### config.mk
export PLATFORM = ihp-sg13g2
export DESIGN_NAME = shift_seq_ctrl
export DESIGN_NICKNAME = d
export VERILOG_FILES = /design/src/rtl/shift_seq_ctrl_pkg.sv /design/src/rtl/shift_seq_ctrl_step.sv /design/src/rtl/shift_seq_ctrl.sv
export SDC_FILE = /design/constraint.sdc
export NUM_CORES = 1
export LEC_CHECK = 0
export BUFFER_PORTS_ARGS = -buffer_cell sg13g2_buf_1
export CAP_MARGIN = 20
export CELL_PAD_IN_SITES_DETAIL_PLACEMENT = 1
export CELL_PAD_IN_SITES_GLOBAL_PLACEMENT = 2
export CORE_ASPECT_RATIO = 1.75
export CORE_MARGIN = 18
export CORE_UTILIZATION = 31
export DETAILED_ROUTE_END_ITERATION = 10
export GPL_TIMING_DRIVEN = 0
export PLACE_DENSITY = 0.88
export SYNTH_ARGS = -nofsm -noshare
export SYNTH_HDL_FRONTEND = slang
export SYNTH_SLANG_ARGS = --single-unit
### constraint.sdc
create_clock -name clock -period 1.05 [get_ports clock]
set_clock_uncertainty 0.15 [all_clocks]
set_input_delay 0 -clock clock [delete_from_list [all_inputs] [get_ports clock]]
set_output_delay 0 -clock clock [all_outputs]
set_load 0.01 [all_outputs]
### src/rtl/shift_seq_ctrl_pkg.sv
// +----------------------------------------------------------------------+
// | shift_seq_ctrl_pkg                                                   |
// | Shared mode codes, state codes and default widths for shift units.   |
// | Rev 1.0 - initial release                                            |
// +----------------------------------------------------------------------+
`default_nettype none

package shift_seq_ctrl_pkg;

    localparam int unsigned DEF_WIDTH = 32;
    localparam int unsigned DEF_CNT_W = 5;

    localparam logic [1:0] SHIFT_SRL = 2'b00;
    localparam logic [1:0] SHIFT_SRA = 2'b01;
    localparam logic [1:0] SHIFT_SLL = 2'b10;
    localparam logic [1:0] SHIFT_ROL = 2'b11;

    localparam logic [1:0] ST_IDLE  = 2'd0;
    localparam logic [1:0] ST_SHIFT = 2'd1;
    localparam logic [1:0] ST_DONE  = 2'd2;

endpackage

`default_nettype wire

### src/rtl/shift_seq_ctrl_step.sv
// +----------------------------------------------------------------------+
// | shift_step                                                           |
// | Combinational single-bit shift/rotate step, reusable by shift units. |
// | Rev 1.0 - initial release                                            |
// +----------------------------------------------------------------------+
`default_nettype none

module shift_step
    import shift_seq_ctrl_pkg::*;
#(
    parameter int unsigned WIDTH = DEF_WIDTH
) (
    input  logic [WIDTH-1:0] i_data,
    input  logic [1:0]       i_mode,
    output logic [WIDTH-1:0] o_data
);

    always_comb begin
        o_data = i_data;
        case (i_mode)
            SHIFT_SRL: o_data = {1'b0, i_data[WIDTH-1:1]};
            SHIFT_SRA: o_data = {i_data[WIDTH-1], i_data[WIDTH-1:1]};
            SHIFT_SLL: o_data = {i_data[WIDTH-2:0], 1'b0};
            SHIFT_ROL: o_data = {i_data[WIDTH-2:0], i_data[WIDTH-1]};
            default:   o_data = i_data;
        endcase
    end

endmodule

`default_nettype wire

### src/rtl/shift_seq_ctrl.sv
// +----------------------------------------------------------------------+
// | shift_seq_ctrl                                                       |
// | Command sequencer stepping a shift register one bit per clock.       |
// | Rev 1.0 - initial release                                            |
// +----------------------------------------------------------------------+
`default_nettype none

module shift_seq_ctrl
    import shift_seq_ctrl_pkg::*;
#(
    parameter int unsigned WIDTH = DEF_WIDTH,
    parameter int unsigned CNT_W = DEF_CNT_W
) (
    input  logic             clock,
    input  logic             rst_n,
    input  logic             start,
    input  logic [WIDTH-1:0] data_in,
    input  logic [CNT_W-1:0] amount,
    input  logic [1:0]       mode,
    input  logic             clear,
    output logic             busy,
    output logic             done,
    output logic [WIDTH-1:0] result
);

    logic [1:0]       r_state;
    logic [CNT_W-1:0] r_count;
    logic [1:0]       r_mode;
    logic [WIDTH-1:0] r_result;
    logic [WIDTH-1:0] w_step;

    shift_step #(
        .WIDTH (WIDTH)
    ) u_step (
        .i_data (r_result),
        .i_mode (r_mode),
        .o_data (w_step)
    );

    always_ff @(posedge clock or negedge rst_n) begin
        if (!rst_n) begin
            r_state  <= ST_IDLE;
            r_count  <= '0;
            r_mode   <= SHIFT_SRL;
            r_result <= '0;
        end else if (clear) begin
            // Abort wins over any pending command or step in progress
            r_state  <= ST_IDLE;
            r_count  <= '0;
            r_result <= '0;
        end else begin
            case (r_state)
                ST_IDLE: begin
                    if (start) begin
                        r_result <= data_in;
                        r_count  <= amount;
                        r_mode   <= mode;
                        r_state  <= (amount == '0) ? ST_DONE : ST_SHIFT;
                    end
                end
                ST_SHIFT: begin
                    r_result <= w_step;
                    r_count  <= r_count - CNT_W'(1);
                    if (r_count == CNT_W'(1)) begin
                        r_state <= ST_DONE;
                    end
                end
                ST_DONE: begin
                    r_state <= ST_IDLE;
                end
                default: begin
                    r_state <= ST_IDLE;
                end
            endcase
        end
    end

    assign busy   = (r_state != ST_IDLE);
    assign done   = (r_state == ST_DONE);
    assign result = r_result;

endmodule

`default_nettype wire

# Word-level counts from Yosys, hierarchy flattened
# Cells that the tools add are included.
# totals
reg_bits	41
out_inout_bits	34
inputBits	43
elab_cells	37
# op_classes
addsub	1
n_eq_ne	9
bitwise	1
reduce_logical	9
n_mux	12
# ops
op	count
$pmux W32 S4	1
$mux W32	2
$pmux W32 S2	1
$mux W5	2
$pmux W5 S2	1
$ne A3 B3 Y1 const B	3
$mux W2	4
$eq A2 B2 Y1 const B	3
$reduce_and A3 Y1	2
$eq A5 B1 Y1 const B	1
$logic_not A5 Y1	1
$sub A5 B1 Y5 const B	1
$eq A2 B1 Y1 const B	2
$logic_not A2 Y1	2
$pmux W2 S2	1
$reduce_and A2 Y1	2
$reduce_bool A3 Y1	1
$reduce_bool A2 Y1	1
$not A1 Y1	1

# Logic depth before layout (Yosys ltp)
# Gate-level depths: netlist (run 1).
# logic_depth
word_depth	5
mapped_depth	6
depth_no_buf	4

# Modules after synthesis
# From an unflattened synthesis (run 1), not the netlist that was laid out.
# hier_totals
cells_unflattened	280
area_unflattened_um2	4773.6
# by_module_without_submodules
mod	instances	area_each_um2	seq_area_each_um2	cells_per_inst
shift_seq_ctrl	1	3993.4	2008.5	240
shift_step	1	780.2	0.0	40

# Least setup slack after synthesis (run 1)
# Ideal clock, no wire load.
# synth_path
path_kind	register -> register
from	reg r_state[1]
to	reg r_result[26] (netlist: result[26])
synth_period_minus_slack_ps	1015
path_stages_with_launch	7
t_arrival_ps	736
setup_ps	128
n_path_buf	2
path_slack_ps	35
t_required_ps	772
path_cell_list	dfrbpq_1 -> nand2b_2 -> nor2b_2 -> buf_8 -> buf_16 -> a22oi_1 -> a21oi_1
# synth_between
elab_chain_len	3
word_cells_on_any_way	7
cone_classes	2 x eq/ne; 2 x mux; 3 x reduce/logical
# synth_rtl
element	line_no	rtl
start, declared	shift_seq_ctrl.sv:26	logic [1:0] r_state;
start signal, assigned	shift_seq_ctrl.sv:58	r_state <= (amount == '0) ? ST_DONE : ST_SHIFT;
$eq A2 B1 Y1 or $logic_not A2 Y1 (tied branches)	shift_seq_ctrl.sv:52	case (r_state)
$pmux W32 S2, or another cell as far along	shift_seq_ctrl.sv:52	
$mux W32 or $reduce_and A2 Y1 (tied branches)	-	
end signal, assigned	shift_seq_ctrl.sv:55	r_result <= data_in;
end signal, assigned	shift_seq_ctrl.sv:62	r_result <= w_step;
end, declared	shift_seq_ctrl.sv:29	logic [WIDTH-1:0] r_result;
# Several ways; a longest one is shown, not always the timed one.
# A chain may end at the register's enable or synchronous reset.

# Final worst setup path (run 1)
# layout_path
from	reg r_state[0]
to	reg r_count[3]
# layout_between
elab_chain_len	3
word_cells_on_any_way	7
cone_classes	2 x eq/ne; 2 x mux; 3 x reduce/logical
# layout_rtl
element	line_no	rtl
$eq A2 B1 Y1 or $logic_not A2 Y1 (tied branches)	shift_seq_ctrl.sv:52	
$pmux W5 S2, or another cell as far along	shift_seq_ctrl.sv:52	
$mux W5 or $reduce_and A2 Y1 (tied branches)	-	
end signal, assigned	shift_seq_ctrl.sv:56	r_count <= amount;
end signal, assigned	shift_seq_ctrl.sv:63	r_count <= r_count - CNT_W'(1);
end, declared	shift_seq_ctrl.sv:27	logic [CNT_W-1:0] r_count;
# Several ways; a longest one is shown, not always the timed one.

==> flow_summary_export.csv, run 1 <==
group,metric,value,unit
worst_setup_path,rr_worst_depth,7,
floorplanning,die_area,24000,µm²
cts,clk_latency,0.17,ns
logic_synthesis,syn_area_per_cell,18.0,µm²
routing,drtIter0Drc,135,
cts,htreeDepth,3,
cts,clk_pin_slew,0.03,ns
sta,fmax,0.870,GHz
logic_synthesis,synthTopCellsByArea,"dfrbpq_1 47%, mux2_1 14%, a22oi_1 8.8%",
worst_setup_path,r2r_slack,-0.1,ns
logic_synthesis,synth_top_area_cell,"dfrbpq_1",
outcome,status,"finished, violations left",
final_layout,final_nets,449,
worst_hold_path,hp-start,"clear",
floorplanning,taps,0,
logic_synthesis,yosys.area_share.simple,10.5,%
floorplanning,die_h,192,µm
worst_setup_path,worstSetupPathType,"flip-flop to flip-flop",
worst_setup_path,cp-start-kind,"flip-flop",
place,gp_congestion,0.506,
logic_synthesis,synth.top_cell.area_share,46.7,%
logic_synthesis,synth_warnings,1,
power,peakVddDrop,14.9,mV
sta,setup_viol,33,
sta,tightest_slew,0.242,ns
routing,vias,2497,
cts,cts_buffers,9,
final_layout,layout_common_cells,"96 x buf_1, 40 x dlygate4sd3_1, 38 x dfrbpq_1, 35 x a22oi_1",
routing,routedWlPerCell,31.9,µm
worst_setup_path,crit_required,0.94,ns
worst_setup_path,crit_fanout,8,
worst_setup_path,cp-end-kind,"flip-flop",
logic_synthesis,synth_mux_area_share,13.9,%
cts,cts_tree,"built",
power,leakagePower,440,nW
floorplanning,fp-row-count,40,
routing,avgViaCountPerCell,6.08,
outcome,violations,"negative setup slack",
final_layout,utilization,50.2,%
logic_synthesis,synth_fp_nets,282,
logic_synthesis,synth-seq-cells,41,
sta,rsz0062_at_grt,"yes",
final_layout,drive_gt1_share,17.8,%
sta,layout_min_cycle_time,1.15,ns
final_layout,nFillCells,887,
worst_setup_path,r2r_end,"r_count[3]$_DFFE_PN0P_",
routing,drtAntennaViolNets,0,
worst_setup_path,r2r_start,"r_state[0]$_DFFE_PN0P_",
power,power.density,1090,nW/µm²
logic_synthesis,syn_area,4300,µm²
final_layout,multi_input_area,1970,µm²
place,port_buffers,76,
grt,grt_pass1_wl,19.7,mm
routing,drcViolationCount,0,
floorplanning,io_pins,77,
routing,drt-total-wl,13.1,mm
sta,final_max_slew_viol_count,0,
place,placed_cell_area,5040,µm²
logic_synthesis,postSynthCellCount,239,
cts,clockBufferDepth,2,
sta,finalCritPeriodShare,109,%
grt,antenna_found_initial,0,
floorplanning,coreArea,13400,µm²
final_layout,n_antenna_cell,0,
worst_hold_path,hold_depth,5,
worst_hold_path,hold_end,"r_count[2]$_DFFE_PN0P_",
worst_setup_path,worst_ep_arrival_time,1.04,ns
grt,overflow,0,
final_layout,final_area,6710,µm²
grt,grt_max_degree,9,
worst_hold_path,hold_path.class,"input pin to flip-flop",
logic_synthesis,synth_xor_area_share,0,%
floorplanning,start_util,32.2,%
final_layout,layout_commonest_cell,"buf_1",
logic_synthesis,synth_compound_area_share,19.6,%
sta,drv_fanout,0,
sta,slew-limit-headroom,90.3,%
final_layout,regArea,2010,µm²
routing,first_pass_iters,4,
final_layout,area_growth,56.0,%
cts,cts.sink_count,41,
sta,finalHoldViolations,0,
flow_run,maxCapViolCount,0,
place,dp_hpwl,9.32,mm
grt,grtUsageTotal,7.58,%
sta,setup_ws,-0.0991,ns
logic_synthesis,synth_comb_area_leader,"compound AO/OA/AOI/OAI gates",
grt,grt_pass1_vias,2644,
floorplanning,chipWidth,125,µm
cts,cts_root_buf,"buf_8",
logic_synthesis,synth_cell_types,25,
logic_synthesis,seq_area_frac_synth,46.7,%
==> worst max path at each step <==
stage	depth (start not counted)	to	from	slack, ns
2_1_floorplan	6	result[26]$_DFFE_PN0P_	r_state[1]$_DFFE_PN0P_	0.04
3_3_place_gp	1	r_count[4]$_DFFE_PN0P_	rst_n	-0.41
3_5_place_dp	8	result[3]$_DFFE_PN0P_	r_state[1]$_DFFE_PN0P_	-0.64
4_1_cts	7	result[13]$_DFFE_PN0P_	r_state[1]$_DFFE_PN0P_	-0.09
5_1_grt	7	result[1]$_DFFE_PN0P_	r_state[0]$_DFFE_PN0P_	-0.17
6_report	7	r_count[3]$_DFFE_PN0P_	r_state[0]$_DFFE_PN0P_	-0.1
==> kinds of logic after synthesis <==
family,count (synthesis)
buffers and inverters,26
muxes,33
and+or+nand+nor,55
AOI/OAI and AO/OA,84
DFF,41
==> critical path, cell delays in order (launching register included) <==
cell      delay (ns)
dfrbpq_2        0.20
or2_1           0.13
buf_2           0.09
a21oi_2         0.11
buf_2           0.13
buf_8           0.09
o21ai_1         0.08
o21ai_1         0.05
==> final cells by class <==
type | instances | area share, %
buffer | 19 | 6.74
clock buffer | 9 | 3.16
clock inverter | 7 | 0.568
inverter | 5 | 0.406
multi-input combinational | 172 | 29.4
sequential | 41 | 30.0
timing repair buffer | 158 | 29.7
==> through the flow <==
step                hold WS (ns)  setup TNS [ns]  setup WS (ns)  instances  total power, mW
global placement          0.0354          -19.02         -0.414        315             5.31
global route              0.0526           -3.96         -0.167        411             7.66
finish                    0.0516           -1.98        -0.0991        411             7.32
CTS                       0.0408           -1.84        -0.0852        407             7.14
detailed placement        0.0501          -19.50         -0.639        341             5.45
floorplan                -0.0530               0         0.0354        239             4.65
==> cells in the mapped netlist, drive strengths merged <==
cell,n
a21o,2
a21oi,35
a221oi,2
a22oi,35
buf,21
dfrbpq,41
inv,5
mux2,33
nand2,4
nand2b,2
nand3,1
nor2,34
nor2b,2
nor3,7
nor4,3
o21ai,10
or2,2
==> metal layers <==
metal   vias to the layer above  wire (µm)  GRT usage [%]
Metal1                     1263          -              -
Metal2                     1181       7900           22.7
Metal3                       53       4790           9.19
Metal4                        0        432          0.275
Metal5                        -          0              0
==> state kept, by name (all words and copies together), names as in the netlist <==
signal,cells
result,32
r_state,2
r_mode,2
r_count,5
==> report_power, final <==
group	internal (mW)	switching (mW)	total, mW
clock	0.650	0.454	1.10
combinational	1.73	1.23	2.95
sequential	2.87	0.395	3.26
==> what timing repair did <==
item | CTS | global route
setup buffers | 14 | 5
endpoints found under the setup margin | 40 | 39
resized for setup | 79 | 23
endpoints found under the hold margin | 41 | 0
hold buffers | 40 | 0
pin swaps | 57 | 14
Power figures use the tool's default switching activity.
==> inputs of run 2 (changes only) <==
--- a/config.mk
+++ b/config.mk
@@ -5,16 +5,17 @@
 export SDC_FILE = /design/constraint.sdc
 export NUM_CORES = 1
 export LEC_CHECK = 0
+export ABC_AREA = 1
 export BUFFER_PORTS_ARGS = -buffer_cell sg13g2_buf_1
 export CAP_MARGIN = 20
 export CELL_PAD_IN_SITES_DETAIL_PLACEMENT = 1
 export CELL_PAD_IN_SITES_GLOBAL_PLACEMENT = 2
 export CORE_ASPECT_RATIO = 1.75
 export CORE_MARGIN = 18
-export CORE_UTILIZATION = 31
+export CORE_UTILIZATION = 30
 export DETAILED_ROUTE_END_ITERATION = 10
 export GPL_TIMING_DRIVEN = 0
-export PLACE_DENSITY = 0.88
+export PLACE_DENSITY = 0.9
 export SYNTH_ARGS = -nofsm -noshare
 export SYNTH_HDL_FRONTEND = slang
 export SYNTH_SLANG_ARGS = --single-unit
==> run 2 against run 1 <==
The flow still finishes with violations (negative setup slack). Die area grew 21%. Clock power grew 5%. Final area grew 24%. First-iteration DRC count grew 9.6%. Maximum frequency shrank 7.6%. Largest power group is now combinational logic.
==> flow_summary_export.csv, run 2 <==
group,metric,value,unit
final_layout,layout_common_cells,"95 x nand2_1, 92 x nand2_2, 92 x buf_1, 74 x inv_1, 66 x o21ai_1",
sta,final_max_slew_viol_count,0,
routing,routed-wl-metal4,239,µm
logic_synthesis,synth_top_area_cell,"dfrbpq_1",
grt,grtUsageTotal,7.78,%
sta,fmax,0.804,GHz
logic_synthesis,synth_fp_nets,471,
final_layout,drive_gt1_share,29.0,%
sta,setup_ws,-0.194,ns
sta,layout_min_cycle_time,1.24,ns
worst_hold_path,hold_path.class,"input pin to flip-flop",
routing,routedWlPerCell,26.2,µm
grt,grt_pass1_vias,3516,
cts,cts_buffers,9,
logic_synthesis,synth.top_cell.area_share,37.7,%
grt,overflow,0,
logic_synthesis,syn_area,5330,µm²
sta,slew-limit-headroom,86.3,%
grt,grt_pass1_wl,24.6,mm
final_layout,area_growth,56.5,%
logic_synthesis,postSynthCellCount,428,
cts,clk_latency,0.18,ns
worst_setup_path,crit_fanout,8,
worst_setup_path,worst_ep_arrival_time,1.16,ns
cts,cts_tree,"built",
worst_setup_path,worstSetupPathType,"flip-flop to flip-flop",
cts,htreeDepth,3,
outcome,status,"finished, violations left",
sta,drv_fanout,0,
sta,finalCritPeriodShare,118,%
power,power.density,1040,nW/µm²
logic_synthesis,seq_area_frac_synth,37.7,%
place,port_buffers,76,
floorplanning,io_pins,77,
cts,clockBufferDepth,2,
logic_synthesis,synth-seq-cells,41,
worst_setup_path,cp_slowest_stage_delay,0.21,ns
worst_setup_path,worstPathCellList,"buf_8, inv_8, nor3_2, buf_4, buf_16, buf_16, buf_16, nand2_2, o21ai_1, nand2_2, nand2_2",
worst_setup_path,cp-end-kind,"flip-flop",
routing,vias,3321,
sta,finalHoldViolations,0,
floorplanning,coreArea,17400,µm²
logic_synthesis,ys_top_cells_by_count,"126 x nand2_1, 69 x inv_1, 66 x o21ai_1",
routing,wl_metal3,6.10,mm
worst_setup_path,crit_required,0.97,ns
floorplanning,chipWidth,137,µm
routing,drt-total-wl,16.2,mm
logic_synthesis,syn_area_per_cell,12.5,µm²
routing,drtAntennaViolNets,0,
floorplanning,die_area,29000,µm²
power,peakVddDrop,30.2,mV
grt,antenna_found_initial,0,
worst_setup_path,cp-start-kind,"flip-flop",
sta,rsz0062_at_grt,"yes",
floorplanning,fp-row-count,46,
routing,drtIter0Drc,148,
sta,tightest_slew,0.343,ns
floorplanning,taps,0,
power,leakagePower,583,nW
place,gp_congestion,0.511,
cts,cts.sink_count,41,
sta,fin_tns_setup,-6.19,ns
flow_run,maxCapViolCount,0,
worst_setup_path,critPathSlowestCell,"dfrbpq_2",
logic_synthesis,yosys_most_used_dff,"dfrbpq_1",
sta,setup_viol,42,
final_layout,largest_reg_flops,32,
final_layout,layout_commonest_cell,"nand2_1",
logic_synthesis,yosysMostFrequentCell,"nand2_1",
routing,first_pass_iters,4,
final_layout,nFillCells,1274,
routing,routed.top_layer,"Metal5",
logic_synthesis,synth_cell_types,20,
logic_synthesis,synthTopCellsByArea,"dfrbpq_1 38%, nand2_1 17%, nand2_2 12%",
cts,cts_root_buf,"buf_8",
cts,clk_pin_slew,0.03,ns
logic_synthesis,synth_warnings,1,
grt,grt_max_degree,9,
routing,avgViaCountPerCell,5.37,
routing,metal2_length,9.81,mm
outcome,violations,"negative setup slack",
final_layout,n_antenna_cell,0,
floorplanning,die_h,212,µm
power,p_total,8.71,mW
place,dp_hpwl,11.6,mm
floorplanning,start_util,30.6,%
routing,drcViolationCount,0,
final_layout,final_nets,656,
worst_setup_path,r2r_slack,-0.19,ns
## run 2: where the power goes
part           switching (mW)  internal [mW]
clock network           0.502          0.651
registers               0.431           2.88
logic                    1.99           2.26
total                    2.92           5.79
## run 2: final timing paths
kind	from	to	cells after the start
worst max-delay path	r_state[0]$_DFFE_PN0P_	result[25]$_DFFE_PN0P_	11
worst min-delay path	clear	r_state[1]$_DFFE_PN0P_	4
worst max register to register	r_state[0]$_DFFE_PN0P_	result[25]$_DFFE_PN0P_	11
worst min register to register	result[2]$_DFFE_PN0P_	result[2]$_DFFE_PN0P_	2
max in group asynchronous	rst_n	result[12]$_DFFE_PN0P_	4
min in group asynchronous	rst_n	result[1]$_DFFE_PN0P_	3
## run 2: area by class of cell
class | count | area [µm²] | area share [%]
Clock buffer | 9 | 212 | 2.55
Inverter | 71 | 408 | 4.89
Timing Repair Buffer | 175 | 2510 | 30.1
Buffer | 21 | 481 | 5.76
Sequential cell | 41 | 2010 | 24.1
Clock inverter | 7 | 38.1 | 0.457
Multi-Input combinational cell | 294 | 2680 | 32.2
## run 2: per-layer routing
metal	up-vias	GRT usage, %
Metal3	55	10.5
Metal1	1711	-
Metal5	-	0
Metal4	2	0.233
Metal2	1553	21.4
## run 2: repair_timing
action / in CTS / in global routing
endpoints found under the hold margin: 42 / 0
endpoints found under the setup margin: 41 / 42
gates resized for setup: 119 / 34
setup buffers: 39 / 8
pin swaps: 46 / 27
hold buffers: 41 / 0
## run 2: worst max-delay path, delay by kind of cell, from the launching register on
family | cells | cell delay (ns)
compound gates | 1 | 0.07
buf+inv | 6 | 0.44
flops | 1 | 0.21
simple gates | 4 | 0.24
## run 2: cell families after synthesis
group | synth area share, %
compound gates | 12.1
buf+inv | 14.7
flops | 37.7
mux | 0.340
simple gates | 35.2
## run 2: metrics by stage
step,instance area [µm²],cells,util (%),setup slack [ns],hold WS (ns)
after floorplan,5330,428,-,0.0230,-0.0530
after global placement,5880,504,33.7,-0.480,0.0302
after detailed placement,6090,533,34.9,-0.768,0.0395
after CTS,8070,615,46.3,-0.113,0.0290
after global routing,8340,618,47.8,-0.243,0.0681
final,8340,618,47.8,-0.194,0.0665
==> inputs of run 3 (changes only) <==
--- a/config.mk
+++ b/config.mk
@@ -11,11 +11,12 @@
 export CELL_PAD_IN_SITES_DETAIL_PLACEMENT = 1
 export CELL_PAD_IN_SITES_GLOBAL_PLACEMENT = 2
 export CORE_ASPECT_RATIO = 1.75
-export CORE_MARGIN = 18
+export CORE_MARGIN = 24
 export CORE_UTILIZATION = 30
 export DETAILED_ROUTE_END_ITERATION = 10
 export GPL_TIMING_DRIVEN = 0
 export PLACE_DENSITY = 0.9
+export RECOVER_POWER = 50
 export SYNTH_ARGS = -nofsm -noshare
 export SYNTH_HDL_FRONTEND = slang
 export SYNTH_SLANG_ARGS = --single-unit
==> run 3 against run 2 <==
The run still ends with negative setup slack unresolved. Maximum frequency up 0.51%. Sequential cell count unchanged. Non-clock buffer count up 5. Die area up 15%. Register-to-register slack about the same. Largest power group unchanged. Highest routed layer is now Metal4.
==> flow_summary_export.csv, run 3 (synthesized netlist as in run 2, its figures left out) <==
group,metric,value,unit
worst_setup_path,crit_required,0.96,ns
grt,grt_pass1_vias,3423,
cts,clockBufferDepth,2,
final_layout,area_growth,53.7,%
grt,grt_max_degree,9,
grt,grtUsagemetal4,0,%
sta,layout_min_cycle_time,1.24,ns
worst_setup_path,critPathSlowestCell,"dfrbpq_2",
grt,grt_util_metal3,9.24,%
outcome,violations,"negative setup slack",
cts,clk_latency,0.18,ns
cts,cts_root_buf,"buf_8",
final_layout,layout_commonest_cell,"nand2_1",
final_layout,nFillCells,1276,
routing,drt-total-wl,16.1,mm
grt,grt_pass1_wl,24.6,mm
sta,final_max_slew_viol_count,0,
routing,avgViaCountPerCell,5.10,
flow_run,maxCapViolCount,0,
cts,cts_tree,"built",
floorplanning,die_area,33400,µm²
worst_setup_path,cp.depth,9,
worst_setup_path,worstPathCellList,"nor2_2, nand3_1, nand2_2, buf_8, buf_16, buf_1, buf_8, nor2_2, a21oi_2",
cts,htreeDepth,3,
final_layout,drive_gt1_share,26.6,%
worst_setup_path,path_delay_family,"simple AND/OR/NAND/NOR gates",
place,preCtsSetupSlack,-0.821,ns
routing,drtAntennaViolNets,0,
sta,setup_viol,40,
sta,finalCritPeriodShare,118,%
sta,tightest_slew,0.289,ns
sta,fmax,0.808,GHz
outcome,status,"finished, violations left",
place,port_buffers,76,
place,dp_hpwl,12.1,mm
floorplanning,die_h,224,µm
worst_setup_path,cp_slowest_stage_delay,0.22,ns
worst_setup_path,crit_fanout,7,
worst_hold_path,hold_path.class,"input pin to async pin",
routing,drcViolationCount,0,
sta,rsz0062_at_grt,"yes",
power,power.density,1030,nW/µm²
grt,metal2_usage,18.4,%
floorplanning,coreArea,17400,µm²
sta,setup_ws,-0.188,ns
grt,antenna_found_initial,0,
place,gp_congestion,0.515,
power,peakVddDrop,18.1,mV
worst_setup_path,cp-start-kind,"flip-flop",
floorplanning,fp-row-count,46,
cts,cts.sink_count,41,
worst_setup_path,rr_worst_depth,9,
grt,grt_busiest_layer,"Metal2",
floorplanning,start_util,30.6,%
routing,routedWlPerCell,25.9,µm
cts,cts_buffers,9,
floorplanning,io_pins,77,
final_layout,layout_common_cells,"104 x nand2_1, 102 x buf_1, 83 x nand2_2, 75 x inv_1, 66 x o21ai_1",
sta,slew-limit-headroom,88.5,%
grt,overflow,0,
routing,drtIter0Drc,174,
final_layout,final_nets,661,
floorplanning,taps,0,
power,leakagePower,589,nW
power,p_total,8.42,mW
sta,drv_fanout,0,
worst_setup_path,worst_ep_arrival_time,1.14,ns
routing,vias,3180,
sta,finalHoldViolations,0,
final_layout,utilization,47.0,%
worst_setup_path,critPathBufInv,4,
worst_setup_path,worstSetupPathType,"flip-flop to flip-flop",
final_layout,n_antenna_cell,0,
grt,grtUsageTotal,6.68,%
floorplanning,chipWidth,149,µm
routing,first_pass_iters,4,
worst_setup_path,cp-end-kind,"flip-flop",
final_layout,largest_reg_flops,32,
cts,clk_pin_slew,0.03,ns
sta,whs,0.0397,ns
sta,fin_tns_setup,-6.10,ns
==> run 3: cell types whose count changed in the layout (fill, tap and decap cells not counted), moves of 2 or more <==
cell | before | now
buf_1 | 92 | 102
nand2_1 | 95 | 104
nand2_2 | 92 | 83
buf_16 | 19 | 16
buf_8 | 34 | 32
==> run 3: power by group <==
group	total [mW]	switching (mW)	internal, mW
clock	1.12	0.465	0.650
combinational	4.03	1.91	2.11
sequential	3.28	0.407	2.88
==> run 3: layout make-up <==
| cell class | count | area [µm²] | area share [%] |
|---|---|---|---|
| flip-flops and latches | 41 | 2010 | 24.6 |
| clock inverters | 7 | 38.1 | 0.465 |
| clock buffers | 9 | 212 | 2.59 |
| multi-input cells | 294 | 2650 | 32.4 |
| plain buffers | 22 | 494 | 6.02 |
| inverters | 71 | 399 | 4.87 |
| repair buffers | 179 | 2380 | 29.1 |
==> run 3: final timing paths <==
| path | startpoint | end | slack (ns) |
|---|---|---|---|
| setup / recovery | r_state[1]$_DFFE_PN0P_ | r_count[4]$_DFFE_PN0P_ | -0.19 |
| hold / removal | rst_n | result[24]$_DFFE_PN0P_ | 0.04 |
| setup reg to reg | r_state[1]$_DFFE_PN0P_ | r_count[4]$_DFFE_PN0P_ | -0.19 |
| hold reg to reg | result[17]$_DFFE_PN0P_ | result[17]$_DFFE_PN0P_ | 0.16 |
| max in group asynchronous | rst_n | r_mode[0]$_DFFE_PN0P_ | 0.07 |
| min in group clock | clear | r_mode[1]$_DFFE_PN0P_ | 0.08 |
==> run 3: timing repair <==
item | CTS | global route
gates cloned | 0 | 0
pin swaps | 30 | 35
endpoints found under the hold margin | 40 | 0
hold buffers | 40 | 0
setup endpoints to repair | 41 | 42
setup buffers | 31 | 13
gates resized for setup | 108 | 27
==> run 3: worst reg2reg max path, delay by kind of cell, from the launching register on <==
family	cells	stage delay, ns
AOI/OAI and AO/OA	1	0.05
DFF	1	0.22
and+or+nand+nor	4	0.36
buffers and inverters	4	0.34
==> run 3: metal layers <==
metal / vias to the layer above / wire, µm
Metal2: 1422 / 9490
Metal5: - / 0
Metal3: 43 / 6340
Metal4: 0 / 296
Metal1: 1715 / -
==> run 3: stage by stage <==
stage          cell area (µm²)  std cells
4_1_cts                   7940        615
6_report                  8190        623
3_5_place_dp              6090        533
2_1_floorplan             5330        428
5_1_grt                   8190        623
3_3_place_gp              5880        504
